===== src/rtl/accumulator_5_pkg.sv =====
// Shared types and default sizes for the accumulator_5 block.
package accumulator_5_pkg;

    localparam int unsigned DefWidth = 5;
    localparam int unsigned DefCntW  = 3;

    typedef enum logic [1:0] {
        StIdle,
        StAccum,
        StDone
    } state_e;

endpackage


===== src/rtl/ripple_carry_adder_5.sv =====
// Purely combinational ripple-carry adder: sum = a + b, carry = carry-out of the MSB.
module ripple_carry_adder_5
    import accumulator_5_pkg::*;
#(
    parameter int unsigned WIDTH = DefWidth
) (
    input  logic [WIDTH-1:0] a,
    input  logic [WIDTH-1:0] b,
    output logic [WIDTH-1:0] sum,
    output logic             carry
);

    // c[i] is the carry into bit i; c[WIDTH] is the carry-out
    logic [WIDTH:0] c;

    assign c[0] = 1'b0;

    for (genvar i = 0; i < WIDTH; i++) begin : g_bit
        assign sum[i]   = a[i] ^ b[i] ^ c[i];
        assign c[i + 1] = (a[i] & b[i]) | (c[i] & (a[i] ^ b[i]));
    end

    assign carry = c[WIDTH];

endmodule


===== src/rtl/accumulator_5.sv =====
// Job-based unsigned accumulator: sums len operands, reports a wrapped result
// plus a sticky overflow flag through a valid/ready output handshake.
module accumulator_5
    import accumulator_5_pkg::*;
#(
    parameter int unsigned WIDTH = DefWidth,
    parameter int unsigned CNT_W = DefCntW
) (
    input  logic             clk,
    input  logic             rst_n,
    input  logic             start,
    input  logic [CNT_W-1:0] len,
    input  logic             clear,
    input  logic             in_valid,
    output logic             in_ready,
    input  logic [WIDTH-1:0] in_data,
    output logic             out_valid,
    input  logic             out_ready,
    output logic [WIDTH-1:0] result,
    output logic             overflow,
    output logic             busy
);

    state_e           state_q;
    logic [WIDTH-1:0] acc_q;
    logic             ovf_q;
    logic [CNT_W-1:0] remaining_q;

    logic [WIDTH-1:0] sum;
    logic             carry;

    ripple_carry_adder_5 #(
        .WIDTH (WIDTH)
    ) u_adder (
        .a     (acc_q),
        .b     (in_data),
        .sum   (sum),
        .carry (carry)
    );

    // FSM and datapath registers; clear outranks every other action in the cycle
    always_ff @(posedge clk or negedge rst_n) begin
        if (!rst_n) begin
            state_q     <= StIdle;
            acc_q       <= '0;
            ovf_q       <= 1'b0;
            remaining_q <= '0;
        end else if (clear) begin
            state_q     <= StIdle;
            acc_q       <= '0;
            ovf_q       <= 1'b0;
            remaining_q <= '0;
        end else begin
            unique case (state_q)
                StIdle: begin
                    if (start) begin
                        acc_q <= '0;
                        ovf_q <= 1'b0;
                        if (len != '0) begin
                            remaining_q <= len;
                            state_q     <= StAccum;
                        end else begin
                            state_q <= StDone;
                        end
                    end
                end
                StAccum: begin
                    // in_ready is implied high in this state
                    if (in_valid) begin
                        acc_q       <= sum;
                        ovf_q       <= ovf_q | carry;
                        remaining_q <= remaining_q - CNT_W'(1);
                        if (remaining_q == CNT_W'(1)) begin
                            state_q <= StDone;
                        end
                    end
                end
                StDone: begin
                    if (out_ready) begin
                        state_q <= StIdle;
                    end
                end
                default: begin
                    state_q <= StIdle;
                end
            endcase
        end
    end

    // Outputs decode straight from registered state, so reset zeroes them at once
    always_comb begin
        in_ready  = (state_q == StAccum);
        out_valid = (state_q == StDone);
        busy      = (state_q != StIdle);
        result    = (state_q == StDone) ? acc_q : '0;
        overflow  = (state_q == StDone) ? ovf_q : 1'b0;
    end

endmodule


===== config.mk =====
export PLATFORM = asap7
export DESIGN_NAME = accumulator_5
export DESIGN_NICKNAME = d
export VERILOG_FILES = /design/src/rtl/accumulator_5_pkg.sv /design/src/rtl/ripple_carry_adder_5.sv /design/src/rtl/accumulator_5.sv
export SDC_FILE = /design/constraint.sdc
export NUM_CORES = 1
export LEC_CHECK = 0
export BUFFER_PORTS_ARGS = -buffer_cell BUFx2_ASAP7_75t_R
export CAP_MARGIN = 10
export CORE_ASPECT_RATIO = 1.2
export CORE_UTILIZATION = 54
export CORNER = TC
export CTS_CLUSTER_DIAMETER = 20
export CTS_CLUSTER_SIZE = 8
export DETAILED_ROUTE_END_ITERATION = 10
export PLACE_DENSITY = 0.8
export SYNTH_ARGS = -nofsm -noshare
export SYNTH_HDL_FRONTEND = slang
export SYNTH_SLANG_ARGS = --single-unit

===== constraint.sdc =====
# times in ps, capacitances in fF
create_clock -name clk -period 340 [get_ports clk]
set_clock_uncertainty 15 [all_clocks]
set_input_delay 51 -clock clk [delete_from_list [all_inputs] [get_ports clk]]
set_output_delay 51 -clock clk [all_outputs]
set_load 1 [all_outputs]

## After elaboration in Yosys (flattened, before gate mapping)

Index checks and enable logic that the tools add are counted.

- Flip-flop bits (word level): 11
- Output and inout port bits: 9

- $add $sub $neg: 1
- Eq/ne operators: 8
- Muxes and demuxes: 22
- Bitwise logic cells: 23
- Reductions and logical operators: 7

Operator list:

| operator | number |
|---|---|
| 2-to-1 mux 5 bit | 4 |
| 2-to-1 mux 2 bit | 6 |
| 2-to-1 mux 3 bit | 4 |
| one-hot mux 5 bit (2 select lines) | 1 |
| AND 1 bit | 9 |
| inequality test 3 bit, second input constant | 3 |
| XOR 1 bit | 9 |
| AND reduction 4 bit | 2 |
| inequality test 3 x 2 -> 1 bit, second input constant | 2 |
| one-hot mux 2 bit (3 select lines) | 1 |
| one-hot mux 3 bit (2 select lines) | 1 |
| nonzero test 3 bit | 2 |
| OR 1 bit | 5 |
| 2-to-1 mux 1 bit | 4 |
| == test 3 x 1 -> 1 bit, second input constant | 1 |
| AND reduction 3 bit | 1 |
| subtractor 3 x 1 -> 3 bit, second input constant | 1 |
| == test 2 x 1 -> 1 bit, second input constant | 1 |
| == test 2 bit, second input constant | 1 |
| logical NOT 2 bit | 1 |
| one-hot mux 1 bit (2 select lines) | 1 |
| nonzero test 2 bit | 1 |

## Depth between registers and ports, before layout

Gate-level depths: netlist of the first run.

- Depth in word-level cells: 13
- Depth in mapped cells: 6

## Modules after synthesis

Synthesis of the first run repeated with hierarchy kept, for this count alone.

- Cells, all modules: 104
- Area total of the unflattened synthesis: 12.626 um^2

By module, submodules not included:

| module | times used | cells each | area each (um^2) | sequential area each (um^2) |
|---|---|---|---|---|
| accumulator_5 | 1 | 90 | 11.197 | 4.170 |
| ripple_carry_adder_5 | 1 | 14 | 1.429 | 0.000 |

## Worst setup path after synthesis of the first run

OpenSTA, ideal clock, no wires.

- Path type: reg-to-reg
- From: reg state_q[0]
- To: reg acc_q[3]
- Setup time: 24.1 ps
- Data arrival time: 220.1 ps
- Required time: 300.9 ps
- Setup slack: 80.8 ps
- Cell stages (with the launch flop): 7
- Clock period less this slack: 259.2 ps
- Cell sequence: DFFASRHQNx1 AND2x2 AO21x1 AOI21x1 INVx2 OA211x2 AOI21x1

- Longest elaborated chain between the ends: 3
- Elaborated cells between the ends (all ways): 8
- Those cells by class: 3 x eq/ne; 2 x mux; 3 x reduce/logical

RTL lines:

| item | line | text |
|---|---|---|
| start, declared | accumulator_5.sv:24 | `state_e state_q;` |
| start signal, assigned | accumulator_5.sv:44 | `state_q <= StIdle;` |
| start signal, assigned | accumulator_5.sv:49 | `state_q <= StIdle;` |
| start signal, assigned | accumulator_5.sv:61 | `state_q <= StAccum;` |
| == test 2 x 1 -> 1 bit or logical NOT 2 bit (tied branches) | accumulator_5.sv:54 | `unique case (state_q)` |
| inequality test 3 bit (no line) (tied with other cells) | -- |  |
| AND reduction 3 bit (no line) or 2-to-1 mux 5 bit (tied branches) | -- |  |
| end signal, assigned | accumulator_5.sv:70 | `acc_q <= sum;` |
| end, declared | accumulator_5.sv:25 | `logic [WIDTH-1:0] acc_q;` |

Several ways; a longest one is shown, not always the timed one.
A chain may end at the register's enable or synchronous reset.

## Worst setup path after layout of the first run

- From: reg state_q[1]
- To: out overflow

- Longest elaborated chain between the ends: 2

RTL lines:

| item | line | text |
|---|---|---|
| == test 2 bit | accumulator_5.sv:96 | `overflow = (state_q == StDone) ? ovf_q : 1'b0;` |
| 2-to-1 mux 1 bit | accumulator_5.sv:96 |  |
| end, declared | accumulator_5.sv:20 | `output logic overflow,` |

Every way passes these cells.

==> metrics.md, run 1 <==
| Metric | Value |
|---|---|
| Area grow syn2layout | `25.63%` |
| P_leak | `0.01243 uW` |
| Pre-antenna DRT Iters | `2` |
| Power per cell area | `11480 nW/um^2` |
| Crit-path max FO | `10` |
| Xor-xnor portion of the synthesized cell area | `0.03583` |
| CTS tree | `built` |
| CTS H-tree lvls | `1` |
| Min-delay worst type | `in -> async` |
| Antenna diodes | `0` |
| Routed length per instance | `1.445 um` |
| 1st-iter DRT viols | `17` |
| Mean Syn Cell Area | `0.1243 um^2` |
| Root buf cell | `BUFx2` |
| Final Cycle Share | `0.8783` |
| Total congestion overflow | `0` |
| DIE WIDTH | `6.552 um` |
| Final Non-Filler Cells | `182` |
| Flops & latches, synth | `11` |
| Setup tns final | `0 ps` |
| Drt drc | `0` |
| WP data arrival | `233 ps` |
| Relative slew margins | `0.7103` |
| Antenna-violating nets left | `0` |
| Placed cells | `177` |
| First-pass GRT wire length | `450 um` |
| Std cell rows | `19` |
| WP data required | `274 ps` |
| CP bufs+invs | `2` |
| Ordered list of cells on the worst path | `INVx2, NAND2x1, NOR2x1, BUFx2` |
| Final hold vios | `0` |
| Crit Path Category | `reg -> out` |
| Yosys cell types | `32` |
| Post-CTS Resized | `0` |
| GRT Total Usage | `0.06971` |
| Mapped Cells | `108` |
| Dpl hpwl | `212.9 um` |
| Max-Cap Viols | `0` |
| Ratio of cells with drive above 1 in the final layout | `0.4306` |
| CP endpoint kind | `output pin` |
| Mapped cell area | `13.43 um^2` |
| I/O Buffers | `22` |
| Largest net degree at the start of global routing | `12` |
| NumNets Final | `159` |
| DRT Wirelength | `263 um` |
| RePlAce Congestion | `0.5113` |
| Full die area | `48.89 um^2` |
| Fmax | `3349 MHz` |
| Clock Sinks | `11` |
| Seq/Total Area, Yosys | `0.3105` |
| # setup viols final | `0` |
| Clock latency on the worst-skew pair | `40 ps` |
| Crit-path max cell delay | `98 ps` |
| Yosys warns | `1` |
| CTS Buffer Depth | `2` |
| Via density | `6.110` |
| Clock transition at path regs | `23 ps` |
| Period minus WS final | `298.6 ps` |
| Outcome | `finished clean` |
| RSZ-0062 raised after global routing | `no` |
| Die height | `7.462 um` |
| Worst-margin pin slew | `92.70 ps` |
| Fin. max-slew vios | `0` |
| Core area | `22.99 um^2` |
| Initial core utilization | `0.5840` |
| Adder-Cell Fraction of Synth Area | `0` |
| CP startpoint kind | `flop` |
| Simple-gate share of the synthesized area | `0.2693` |
| Vias | `1112` |
| Num ports | `23` |
| Vias in the first global route | `1068` |
| Hold slack | `6.926 ps` |
| VDD IR max | `4.141 mV` |
| Compound-Gate Fraction of Synth Area | `0.3127` |
| Largest family of logic cells by synthesized area | `compound AO/OA/AOI/OAI gates` |
| Family with the most delay on the worst path | `flip-flops` |
| TritonCTS buffer count | `3` |
| Slowest cell on the critical path | `DFFASRHQNx1` |
-- where the power goes --
part | switching [uW] | internal, uW | total [uW]
clock network | 13.5 | 11.9 | 25.4
logic | 56.4 | 50.9 | 107
registers | 16.1 | 44.9 | 61.0
total | 85.9 | 108 | 194
-- through the flow --
stage	area [um^2]	total power, uW	setup slack (ps)	utilization
final	16.87	193.7	41.37	0.7337
after global routing	16.87	202.0	33.80	0.7337
after floorplan	13.87	149.8	80.81	-
after detailed placement	16.50	169.0	66.68	0.7178
after global placement	16.50	167.2	68.15	0.7178
after CTS	16.87	194.0	42.27	0.7337
-- repair_timing --
action / in CTS / in global routing
setup buffers: 0 / 0
hold buffers: 1 / 0
endpoints found under the hold margin: 11 / 0
-- synthesized netlist by cell type (all sizes together) --
| library cell | instances | area share |
|---|---|---|
| AND2 | 7 | 0.050 |
| AND3 | 10 | 0.066 |
| AND4 | 2 | 0.016 |
| AND5 | 1 | 0.0087 |
| AO21 | 10 | 0.065 |
| AO22 | 1 | 0.011 |
| AO221 | 1 | 0.012 |
| AOI21 | 4 | 0.035 |
| AOI211 | 1 | 0.013 |
| AOI22 | 1 | 0.011 |
| BUF | 2 | 0.012 |
| DFFASRHQN | 11 | 0.31 |
| INV | 15 | 0.056 |
| NAND2 | 7 | 0.046 |
| NOR2 | 5 | 0.037 |
| OA21 | 7 | 0.053 |
| OA211 | 3 | 0.026 |
| OA22 | 2 | 0.022 |
| OAI21 | 5 | 0.043 |
| OAI22 | 2 | 0.022 |
| OR2 | 1 | 0.0065 |
| OR3 | 6 | 0.039 |
| TIEHI | 1 | 0.0033 |
| XNOR2 | 2 | 0.024 |
| XOR2 | 1 | 0.012 |
-- placed cells by master, fill, tap and decap left out, types with 2 or more instances in the layout --
| cell type | instances |
|---|---|
| BUFx2 | 27 |
| DFFASRHQNx1 | 11 |
| TIEHIx1 | 11 |
| AO21x1 | 10 |
| INVx1 | 9 |
| AND3x1 | 9 |
| NAND2x1 | 7 |
| OA21x2 | 7 |
| AND2x2 | 6 |
| OR3x1 | 6 |
| INVx2 | 5 |
| OAI21x1 | 5 |
| NOR2x1 | 4 |
| AOI21x1 | 4 |
| OA211x2 | 3 |
| OAI22x1 | 2 |
| OA22x2 | 2 |
| XNOR2x2 | 2 |
-- area by class of cell --
| type | count | area [um^2] |
|---|---|---|
| Fill cell | 149 | 6.124 |
| Clock buffer | 4 | 0.2916 |
| Sequential cell | 11 | 4.170 |
| Tap cell | 38 | 1.108 |
| Inverter | 15 | 0.7582 |
| Timing Repair Buffer | 24 | 1.764 |
| Multi-Input combinational cell | 79 | 8.296 |
| Tie cell | 11 | 0.4811 |
-- sequential cells by signal, indices dropped and copies added (netlist names) --
signal       count
acc_q            5
remaining_q      3
state_q          2
ovf_q            1
-- cells by family after synthesis --
kind of cell / Yosys count
other cells: 1
compound gates: 37
xor+xnor: 3
simple gates: 39
buf+inv: 17
flops: 11
-- per-layer routing --
metal	GRT usage	wire length (um)	vias to the layer above
M4	0.02265	26	12
M7	0	0	-
M6	0	0	0
M5	0.02447	10	0
M2	0.1639	100	592
M1	-	-	438
M3	0.1306	125	70
-- worst register-to-register path, stage delays in order (launching register included) --
cell         delay (ps)
DFFASRHQNx1          98
INVx2                36
OR3x1                48
AO21x1               28
AO21x1               23
OAI21x1               9
-- final timing paths --
| kind | start | to | slack (ps) | depth (start not counted) |
|---|---|---|---|---|
| worst max-delay path | state_q[1]$_DFFE_PN0P_ | overflow | 41 | 4 |
| worst min-delay path | rst_n | acc_q[3]$_DFFE_PN0P_ | 7 | 2 |
| worst max register to register | state_q[1]$_DFFE_PN0P_ | remaining_q[2]$_DFFE_PN0P_ | 65 | 5 |
| worst min register to register | acc_q[3]$_DFFE_PN0P_ | acc_q[3]$_DFFE_PN0P_ | 47 | 1 |
| max in group asynchronous | rst_n | state_q[0]$_DFFE_PN0P_ | 284 | 2 |
| min in group clk | len[1] | remaining_q[1]$_DFFE_PN0P_ | 17 | 3 |
No activity file was read; power rests on OpenSTA's default activity.
==> inputs of run 2 (changes only) <==
Clock period 340 ps to 300 ps, I/O delays scaled along.
==> run 2 against run 1 <==
Net effect: total power grew 18%; global-route usage is essentially flat; clock power grew 11%; first-iteration DRC count shrank 5.9%; critical path type is now reg -> reg.
==> metrics.md, run 2 (synthesis results as in run 1) <==
| Metric | Value |
|---|---|
| Max-Cap Viols | `0 (unchanged)` |
| DRT Wirelength | `269 um (was 263 um)` |
| CP endpoint kind | `flop (was output pin)` |
| Crit Path Category | `reg -> reg (was reg -> out)` |
| # setup viols final | `0 (unchanged)` |
| Relative slew margins | `0.8078 (was 0.7103)` |
| Largest registers | `acc_q x5, remaining_q x3, state_q x2 (unchanged)` |
| Full die area | `48.89 um^2 (unchanged)` |
| Largest net degree at the start of global routing | `12 (unchanged)` |
| I/O Buffers | `22 (unchanged)` |
| Via density | `6.216 (was 6.110)` |
| 1st-iter DRT viols | `16 (was 17)` |
| Ordered list of cells on the worst path | `INVx3, AO22x2, AOI211x1, OR3x1, NAND2x1, AO221x2 (was INVx2, NAND2x1, NOR2x1, BUFx2)` |
| Post-CTS Resized | `0 (unchanged)` |
| NumNets Final | `162 (was 159)` |
| Clock latency on the worst-skew pair | `40 ps (about the same)` |
| Ratio of cells with drive above 1 in the final layout | `0.4422 (was 0.4306)` |
| WP data arrival | `279 ps (was 233 ps)` |
| Commonest non-fill, non-tap cell in the layout | `BUFx2 (unchanged)` |
| Final hold vios | `0 (unchanged)` |
| Reg2reg start | `acc_q[1]$_DFFE_PN0P_ (was state_q[1]$_DFFE_PN0P_)` |
| Combinational power share | `0.590 (was 0.554)` |
| Final Cycle Share | `0.9023` |
| Core area | `22.99 um^2 (unchanged)` |
| First-pass GRT wire length | `452 um (was 450 um)` |
| CTS Buffer Depth | `2 (unchanged)` |
| Die height | `7.462 um (unchanged)` |
| GRT Total Usage | `0.07016 (was 0.06971)` |
| Initial core utilization | `0.5840 (unchanged)` |
| Fillcell total | `134 (was 149)` |
| Clock power frac | `0.123 (was 0.131)` |
| Root buf cell | `BUFx2 (unchanged)` |
| Power per cell area | `13300 nW/um^2 (was 11480 nW/um^2)` |
| Area grow syn2layout | `28.01% (was 25.63%)` |
| Antenna diodes | `0 (unchanged)` |
| R2r setup slk | `29 ps (was 65 ps)` |
| Min-delay worst type | `in -> async (unchanged)` |
| CTS tree | `built (unchanged)` |
| VDD IR max | `5.459 mV (was 4.141 mV)` |
| Crit-path max cell delay | `76 ps (was 98 ps)` |
| Fin. max-slew vios | `0 (unchanged)` |
| Pre-antenna DRT Iters | `2 (unchanged)` |
| Reg-to-reg critical path endpoint | `acc_q[4]$_DFFE_PN0P_ (was remaining_q[2]$_DFFE_PN0P_)` |
| Clock transition at path regs | `21 ps (was 23 ps)` |
| Dpl hpwl | `219.7 um (was 212.9 um)` |
| Final Non-Filler Cells | `185 (was 182)` |
| Setup tns final | `0 ps (unchanged)` |
| Slowest cell on the critical path | `DFFASRHQNx1 (unchanged)` |
| Sequential power share | `0.287 (was 0.315)` |
| CTS H-tree lvls | `1 (unchanged)` |
| P_leak | `0.01295 uW (was 0.01243 uW)` |
| Internal Pwr Total | `129.4 uW (was 107.7 uW)` |
| Routed length per instance | `1.454 um (was 1.445 um)` |
| Num ports | `23 (unchanged)` |
| Placed cells | `178 (was 177)` |
| Vias | `1150 (was 1112)` |
| Crit. Startpoint | `acc_q[1]$_DFFE_PN0P_ (was state_q[1]$_DFFE_PN0P_)` |
| Antenna-violating nets left | `0 (unchanged)` |
| Worst-margin pin slew | `61.50 ps (was 92.70 ps)` |
| Most frequent cells in the layout | `BUFx2, DFFASRHQNx1, TIEHIx1, AO21x1 (unchanged)` |
| Drt drc | `0 (unchanged)` |
| RePlAce Congestion | `0.4903 (was 0.5113)` |
| Max reg flops | `5 (unchanged)` |
| CP startpoint kind | `flop (unchanged)` |
| Reg2Reg Depth | `6 (was 5)` |
| WP data required | `309 ps (was 274 ps)` |
| Largest Register | `acc_q (unchanged)` |
| Outcome | `finished clean (unchanged)` |
| TritonCTS buffer count | `3 (unchanged)` |
| DIE WIDTH | `6.552 um (unchanged)` |
| Switch share | `0.4337 (was 0.4436)` |
| Total congestion overflow | `0 (unchanged)` |
| Net switching power | `99.14 uW (was 85.90 uW)` |
| Crit-path max FO | `4 (was 10)` |
| Fmax | `3694 MHz` |
| Std cell rows | `19 (unchanged)` |
| Vias in the first global route | `1098 (was 1068)` |
| RSZ-0062 raised after global routing | `no (unchanged)` |
| Clock Sinks | `11 (unchanged)` |
| Period minus WS final | `270.7 ps` |
[run 2: cell count changes in the layout (fill, tap and decap cells not counted)]
cell,delta
BUFx3,+2
BUFx6f,+1
[run 2: layer usage]
| layer | GRT usage | vias to the layer above | routed length [um] |
|---|---|---|---|
| M1 | - | 444 | - |
| M2 | 0.1499 | 602 | 92 |
| M3 | 0.1488 | 88 | 135 |
| M4 | 0.02003 | 14 | 31 |
| M5 | 0.02025 | 2 | 9 |
| M6 | 0 | 0 | 0 |
| M7 | 0 | - | 0 |
[run 2: power by group through the flow]
stage                     Sequential [uW]  Clock [uW]  Combinational (uW)
after detailed placement             70.4           0                 124
final                                65.5        28.2                 135
after global routing                 66.3        30.2                 142
after floorplan                      63.6           0                 106
after global placement               69.8           0                 122
after CTS                            65.5        28.6                 135
[run 2: timing repair]
item	CTS	global route
hold buffers	1	0
endpoints found under the setup margin	4	0
endpoints found under the hold margin	11	0
setup buffers	2	0
[run 2: critical path, delay by kind of cell, from the launching register on]
kind | cells | cell delay (ps)
buffers and inverters | 1 | 18
DFF | 1 | 76
and+or+nand+nor | 2 | 56
AOI/OAI and AO/OA | 3 | 88
[run 2: final cells by class]
cell class / instances / area [um^2] / area share
timing repair buffer: 27 / 2.085 / 0.1213
inverter: 15 / 0.7582 / 0.04411
multi-input combinational: 79 / 8.296 / 0.4826
clock buffer: 4 / 0.2916 / 0.01696
sequential: 11 / 4.170 / 0.2426
tie: 11 / 0.4811 / 0.02799
tap: 38 / 1.108 / 0.06446
[run 2: worst max-delay path by stage]
stage	to	depth (start not counted)
after floorplan	acc_q[3]$_DFFE_PN0P_	6
after global placement	remaining_q[2]$_DFFE_PN0P_	5
after detailed placement	remaining_q[2]$_DFFE_PN0P_	5
after CTS	result[0]	4
after global routing	result[0]	4
final	acc_q[4]$_DFFE_PN0P_	6
[run 2: per-stage QoR]
step | worst slack (ps) | cell area, um^2 | hold slack, ps | utilization | power [uW]
2_1_floorplan | 40.81 | 13.87 | 8.837 | - | 169.8
3_3_place_gp | 28.49 | 16.59 | 34.41 | 0.7216 | 191.8
3_5_place_dp | 20.28 | 16.59 | 35.07 | 0.7216 | 194.1
4_1_cts | 28.96 | 17.19 | 2.196 | 0.7476 | 228.9
5_1_grt | 23.19 | 17.19 | 0.6704 | 0.7476 | 238.1
6_report | 29.31 | 17.19 | 0.9300 | 0.7476 | 228.6
==> inputs of run 3 (changes only) <==
Settings changed: REMOVE_ABC_BUFFERS set to 1.
==> run 3 against run 2 <==
Net effect: sequential power is 3% higher; maximum frequency decreased by 3.0%; sequential share of layout area unchanged; total power grew 0.58%.
==> metrics.md, run 3 (synthesis results as in run 1) <==
| Metric | Value |
|---|---|
| Outcome | `finished clean (unchanged)` |
| Sequential power share | `0.292 (was 0.287)` |
| CP startpoint kind | `flop (unchanged)` |
| WP data arrival | `219 ps (was 279 ps)` |
| Initial core utilization | `0.5840 (unchanged)` |
| Internal Pwr Total | `129.5 uW (was 129.4 uW)` |
| Via density | `6.173 (was 6.216)` |
| Clock transition at path regs | `22 ps (was 21 ps)` |
| Fmax | `3583 MHz (was 3694 MHz)` |
| Antenna diodes | `0 (unchanged)` |
| Max reg flops | `5 (unchanged)` |
| Num ports | `23 (unchanged)` |
| Relative slew margins | `0.8103 (was 0.8078)` |
| Final WS setup | `20.89 ps (was 29.31 ps)` |
| NumNets Final | `162 (unchanged)` |
| VDD IR max | `6.142 mV (was 5.459 mV)` |
| Period minus WS final | `279.1 ps (was 270.7 ps)` |
| Worst-margin pin slew | `60.70 ps (was 61.50 ps)` |
| CTS tree | `built (unchanged)` |
| Reg2reg start | `state_q[0]$_DFFE_PN0P_ (was acc_q[1]$_DFFE_PN0P_)` |
| Slowest cell on the critical path | `DFFASRHQNx1 (unchanged)` |
| Ordered list of cells on the worst path | `INVx2, BUFx3, NAND2x1, NOR2x1, BUFx2 (was INVx3, AO22x2, AOI211x1, OR3x1, NAND2x1, AO221x2)` |
| Dpl ws | `24.12 ps (was 20.28 ps)` |
| Min-delay worst type | `in -> async (unchanged)` |
| Pre-antenna DRT Iters | `2 (unchanged)` |
| Largest net degree at the start of global routing | `12 (unchanged)` |
| Antenna-violating nets left | `0 (unchanged)` |
| Crit. Startpoint | `state_q[1]$_DFFE_PN0P_ (was acc_q[1]$_DFFE_PN0P_)` |
| Commonest non-fill, non-tap cell in the layout | `BUFx2 (unchanged)` |
| WP data required | `240 ps (was 309 ps)` |
| Core area | `22.99 um^2 (unchanged)` |
| Die height | `7.462 um (unchanged)` |
| Clock Sinks | `11 (unchanged)` |
| Crit-path max FO | `6 (was 4)` |
| DIE WIDTH | `6.552 um (unchanged)` |
| Final Cycle Share | `0.9304 (was 0.9023)` |
| Setup tns final | `0 ps (unchanged)` |
| CTS Buffer Depth | `2 (unchanged)` |
| Std cell rows | `19 (unchanged)` |
| Clock power frac | `0.124 (was 0.123)` |
| TritonCTS buffer count | `3 (unchanged)` |
| Ratio of cells with drive above 1 in the final layout | `0.4422 (unchanged)` |
| Vias | `1142 (was 1150)` |
| Hold slack | `2.416 ps (was 0.9300 ps)` |
| Fin. max-slew vios | `0 (unchanged)` |
| I/O Buffers | `22 (unchanged)` |
| Switch share | `0.4367 (was 0.4337)` |
| Routed length per instance | `1.530 um (was 1.454 um)` |
| R2r setup slk | `26 ps (was 29 ps)` |
| 1st-iter DRT viols | `13 (was 16)` |
| Root buf cell | `BUFx2 (unchanged)` |
| Crit-path max cell delay | `79 ps (was 76 ps)` |
| CP bufs+invs | `3 (was 1)` |
| Most frequent cells in the layout | `BUFx2, DFFASRHQNx1, TIEHIx1, AO21x1 (unchanged)` |
| Combinational power share | `0.583 (was 0.590)` |
| GRT Total Usage | `0.07490 (was 0.07016)` |
| Family with the most delay on the worst path | `flip-flops (was compound AO/OA/AOI/OAI gates)` |
| Crit Path Category | `reg -> out (was reg -> reg)` |
| Full die area | `48.89 um^2 (unchanged)` |
| CP endpoint kind | `output pin (was flop)` |
| # setup viols final | `0 (unchanged)` |
| Dpl hpwl | `222.5 um (was 219.7 um)` |
| Max-Cap Viols | `0 (unchanged)` |
| RSZ-0062 raised after global routing | `no (unchanged)` |
| CTS H-tree lvls | `1 (unchanged)` |
| Power per cell area | `13370 nW/um^2 (was 13300 nW/um^2)` |
| Net switching power | `100.4 uW (was 99.14 uW)` |
| Vias in the first global route | `1093 (was 1098)` |
| Largest Register | `acc_q (unchanged)` |
| First-pass GRT wire length | `470 um (was 452 um)` |
| Drt drc | `0 (unchanged)` |
| P_leak | `0.01295 uW (unchanged)` |
| Final hold vios | `0 (unchanged)` |
| Clock latency on the worst-skew pair | `41 ps (was 40 ps)` |
| RePlAce Congestion | `0.5182 (was 0.4903)` |
| Final Util | `0.7476 (unchanged)` |
| DRT Wirelength | `283 um (was 269 um)` |
| Total congestion overflow | `0 (unchanged)` |
| Largest registers | `acc_q x5, remaining_q x3, state_q x2 (unchanged)` |
| Area grow syn2layout | `28.01% (unchanged)` |
[run 3: cell counts in the layout (fill, tap and decap cells not counted)]
Identical to the previous run, type by type.
[run 3: final timing paths]
check | end | depth (start not counted)
max | overflow | 5
min | acc_q[4]$_DFFE_PN0P_ | 2
max reg2reg | acc_q[3]$_DFFE_PN0P_ | 6
min reg2reg | acc_q[3]$_DFFE_PN0P_ | 1
max in group asynchronous | acc_q[0]$_DFFE_PN0P_ | 2
min in group clk | remaining_q[2]$_DFFE_PN0P_ | 3
[run 3: worst reg2reg max path, delay by kind of cell (launching register included)]
kind            cells  stage delay [ps]
buf+inv             1               21
flops               1               77
simple gates        1               32
compound gates      4              112
[run 3: metrics by stage]
step	total power [uW]	cell area (um^2)	cells
global placement	194.9	16.68	179
global route	239.0	17.19	185
finish	229.9	17.19	185
CTS	225.6	17.04	184
floorplan	166.4	13.71	116
detailed placement	196.5	16.68	179
[run 3: repair_timing]
item / 4_1_cts / 5_1_grt
gates resized for setup: 0 / 0
setup buffers: 0 / 1
hold endpoints to repair: 11 / 0
hold buffers: 1 / 0
setup endpoints to repair: 0 / 6
[run 3: layout make-up]
type | instances | area [um^2]
Fill cell | 135 | 5.803
Multi-Input combinational cell | 79 | 8.296
Inverter | 15 | 0.7582
Clock buffer | 4 | 0.2916
Timing Repair Buffer | 27 | 2.085
Tap cell | 38 | 1.108
Tie cell | 11 | 0.4811
Sequential cell | 11 | 4.170
[run 3: power groups by stage]
stage          registers, uW  clock network (uW)  logic [uW]
6_report                67.2                28.6         134
5_1_grt                 68.5                30.6         140
4_1_cts                 69.1                28.9         128
3_5_place_dp            70.0                   0         127
3_3_place_gp            69.8                   0         125
2_1_floorplan           71.0                   0        95.5
[run 3: layer usage]
| metal | wire [um] | vias up | track usage |
|---|---|---|---|
| M4 | 27 | 13 | 0.01829 |
| M2 | 90 | 611 | 0.1406 |
| M7 | 0 | - | 0 |
| M5 | 12 | 0 | 0.03797 |
| M3 | 153 | 74 | 0.1645 |
| M1 | - | 444 | - |
| M6 | 0 | 0 | 0 |
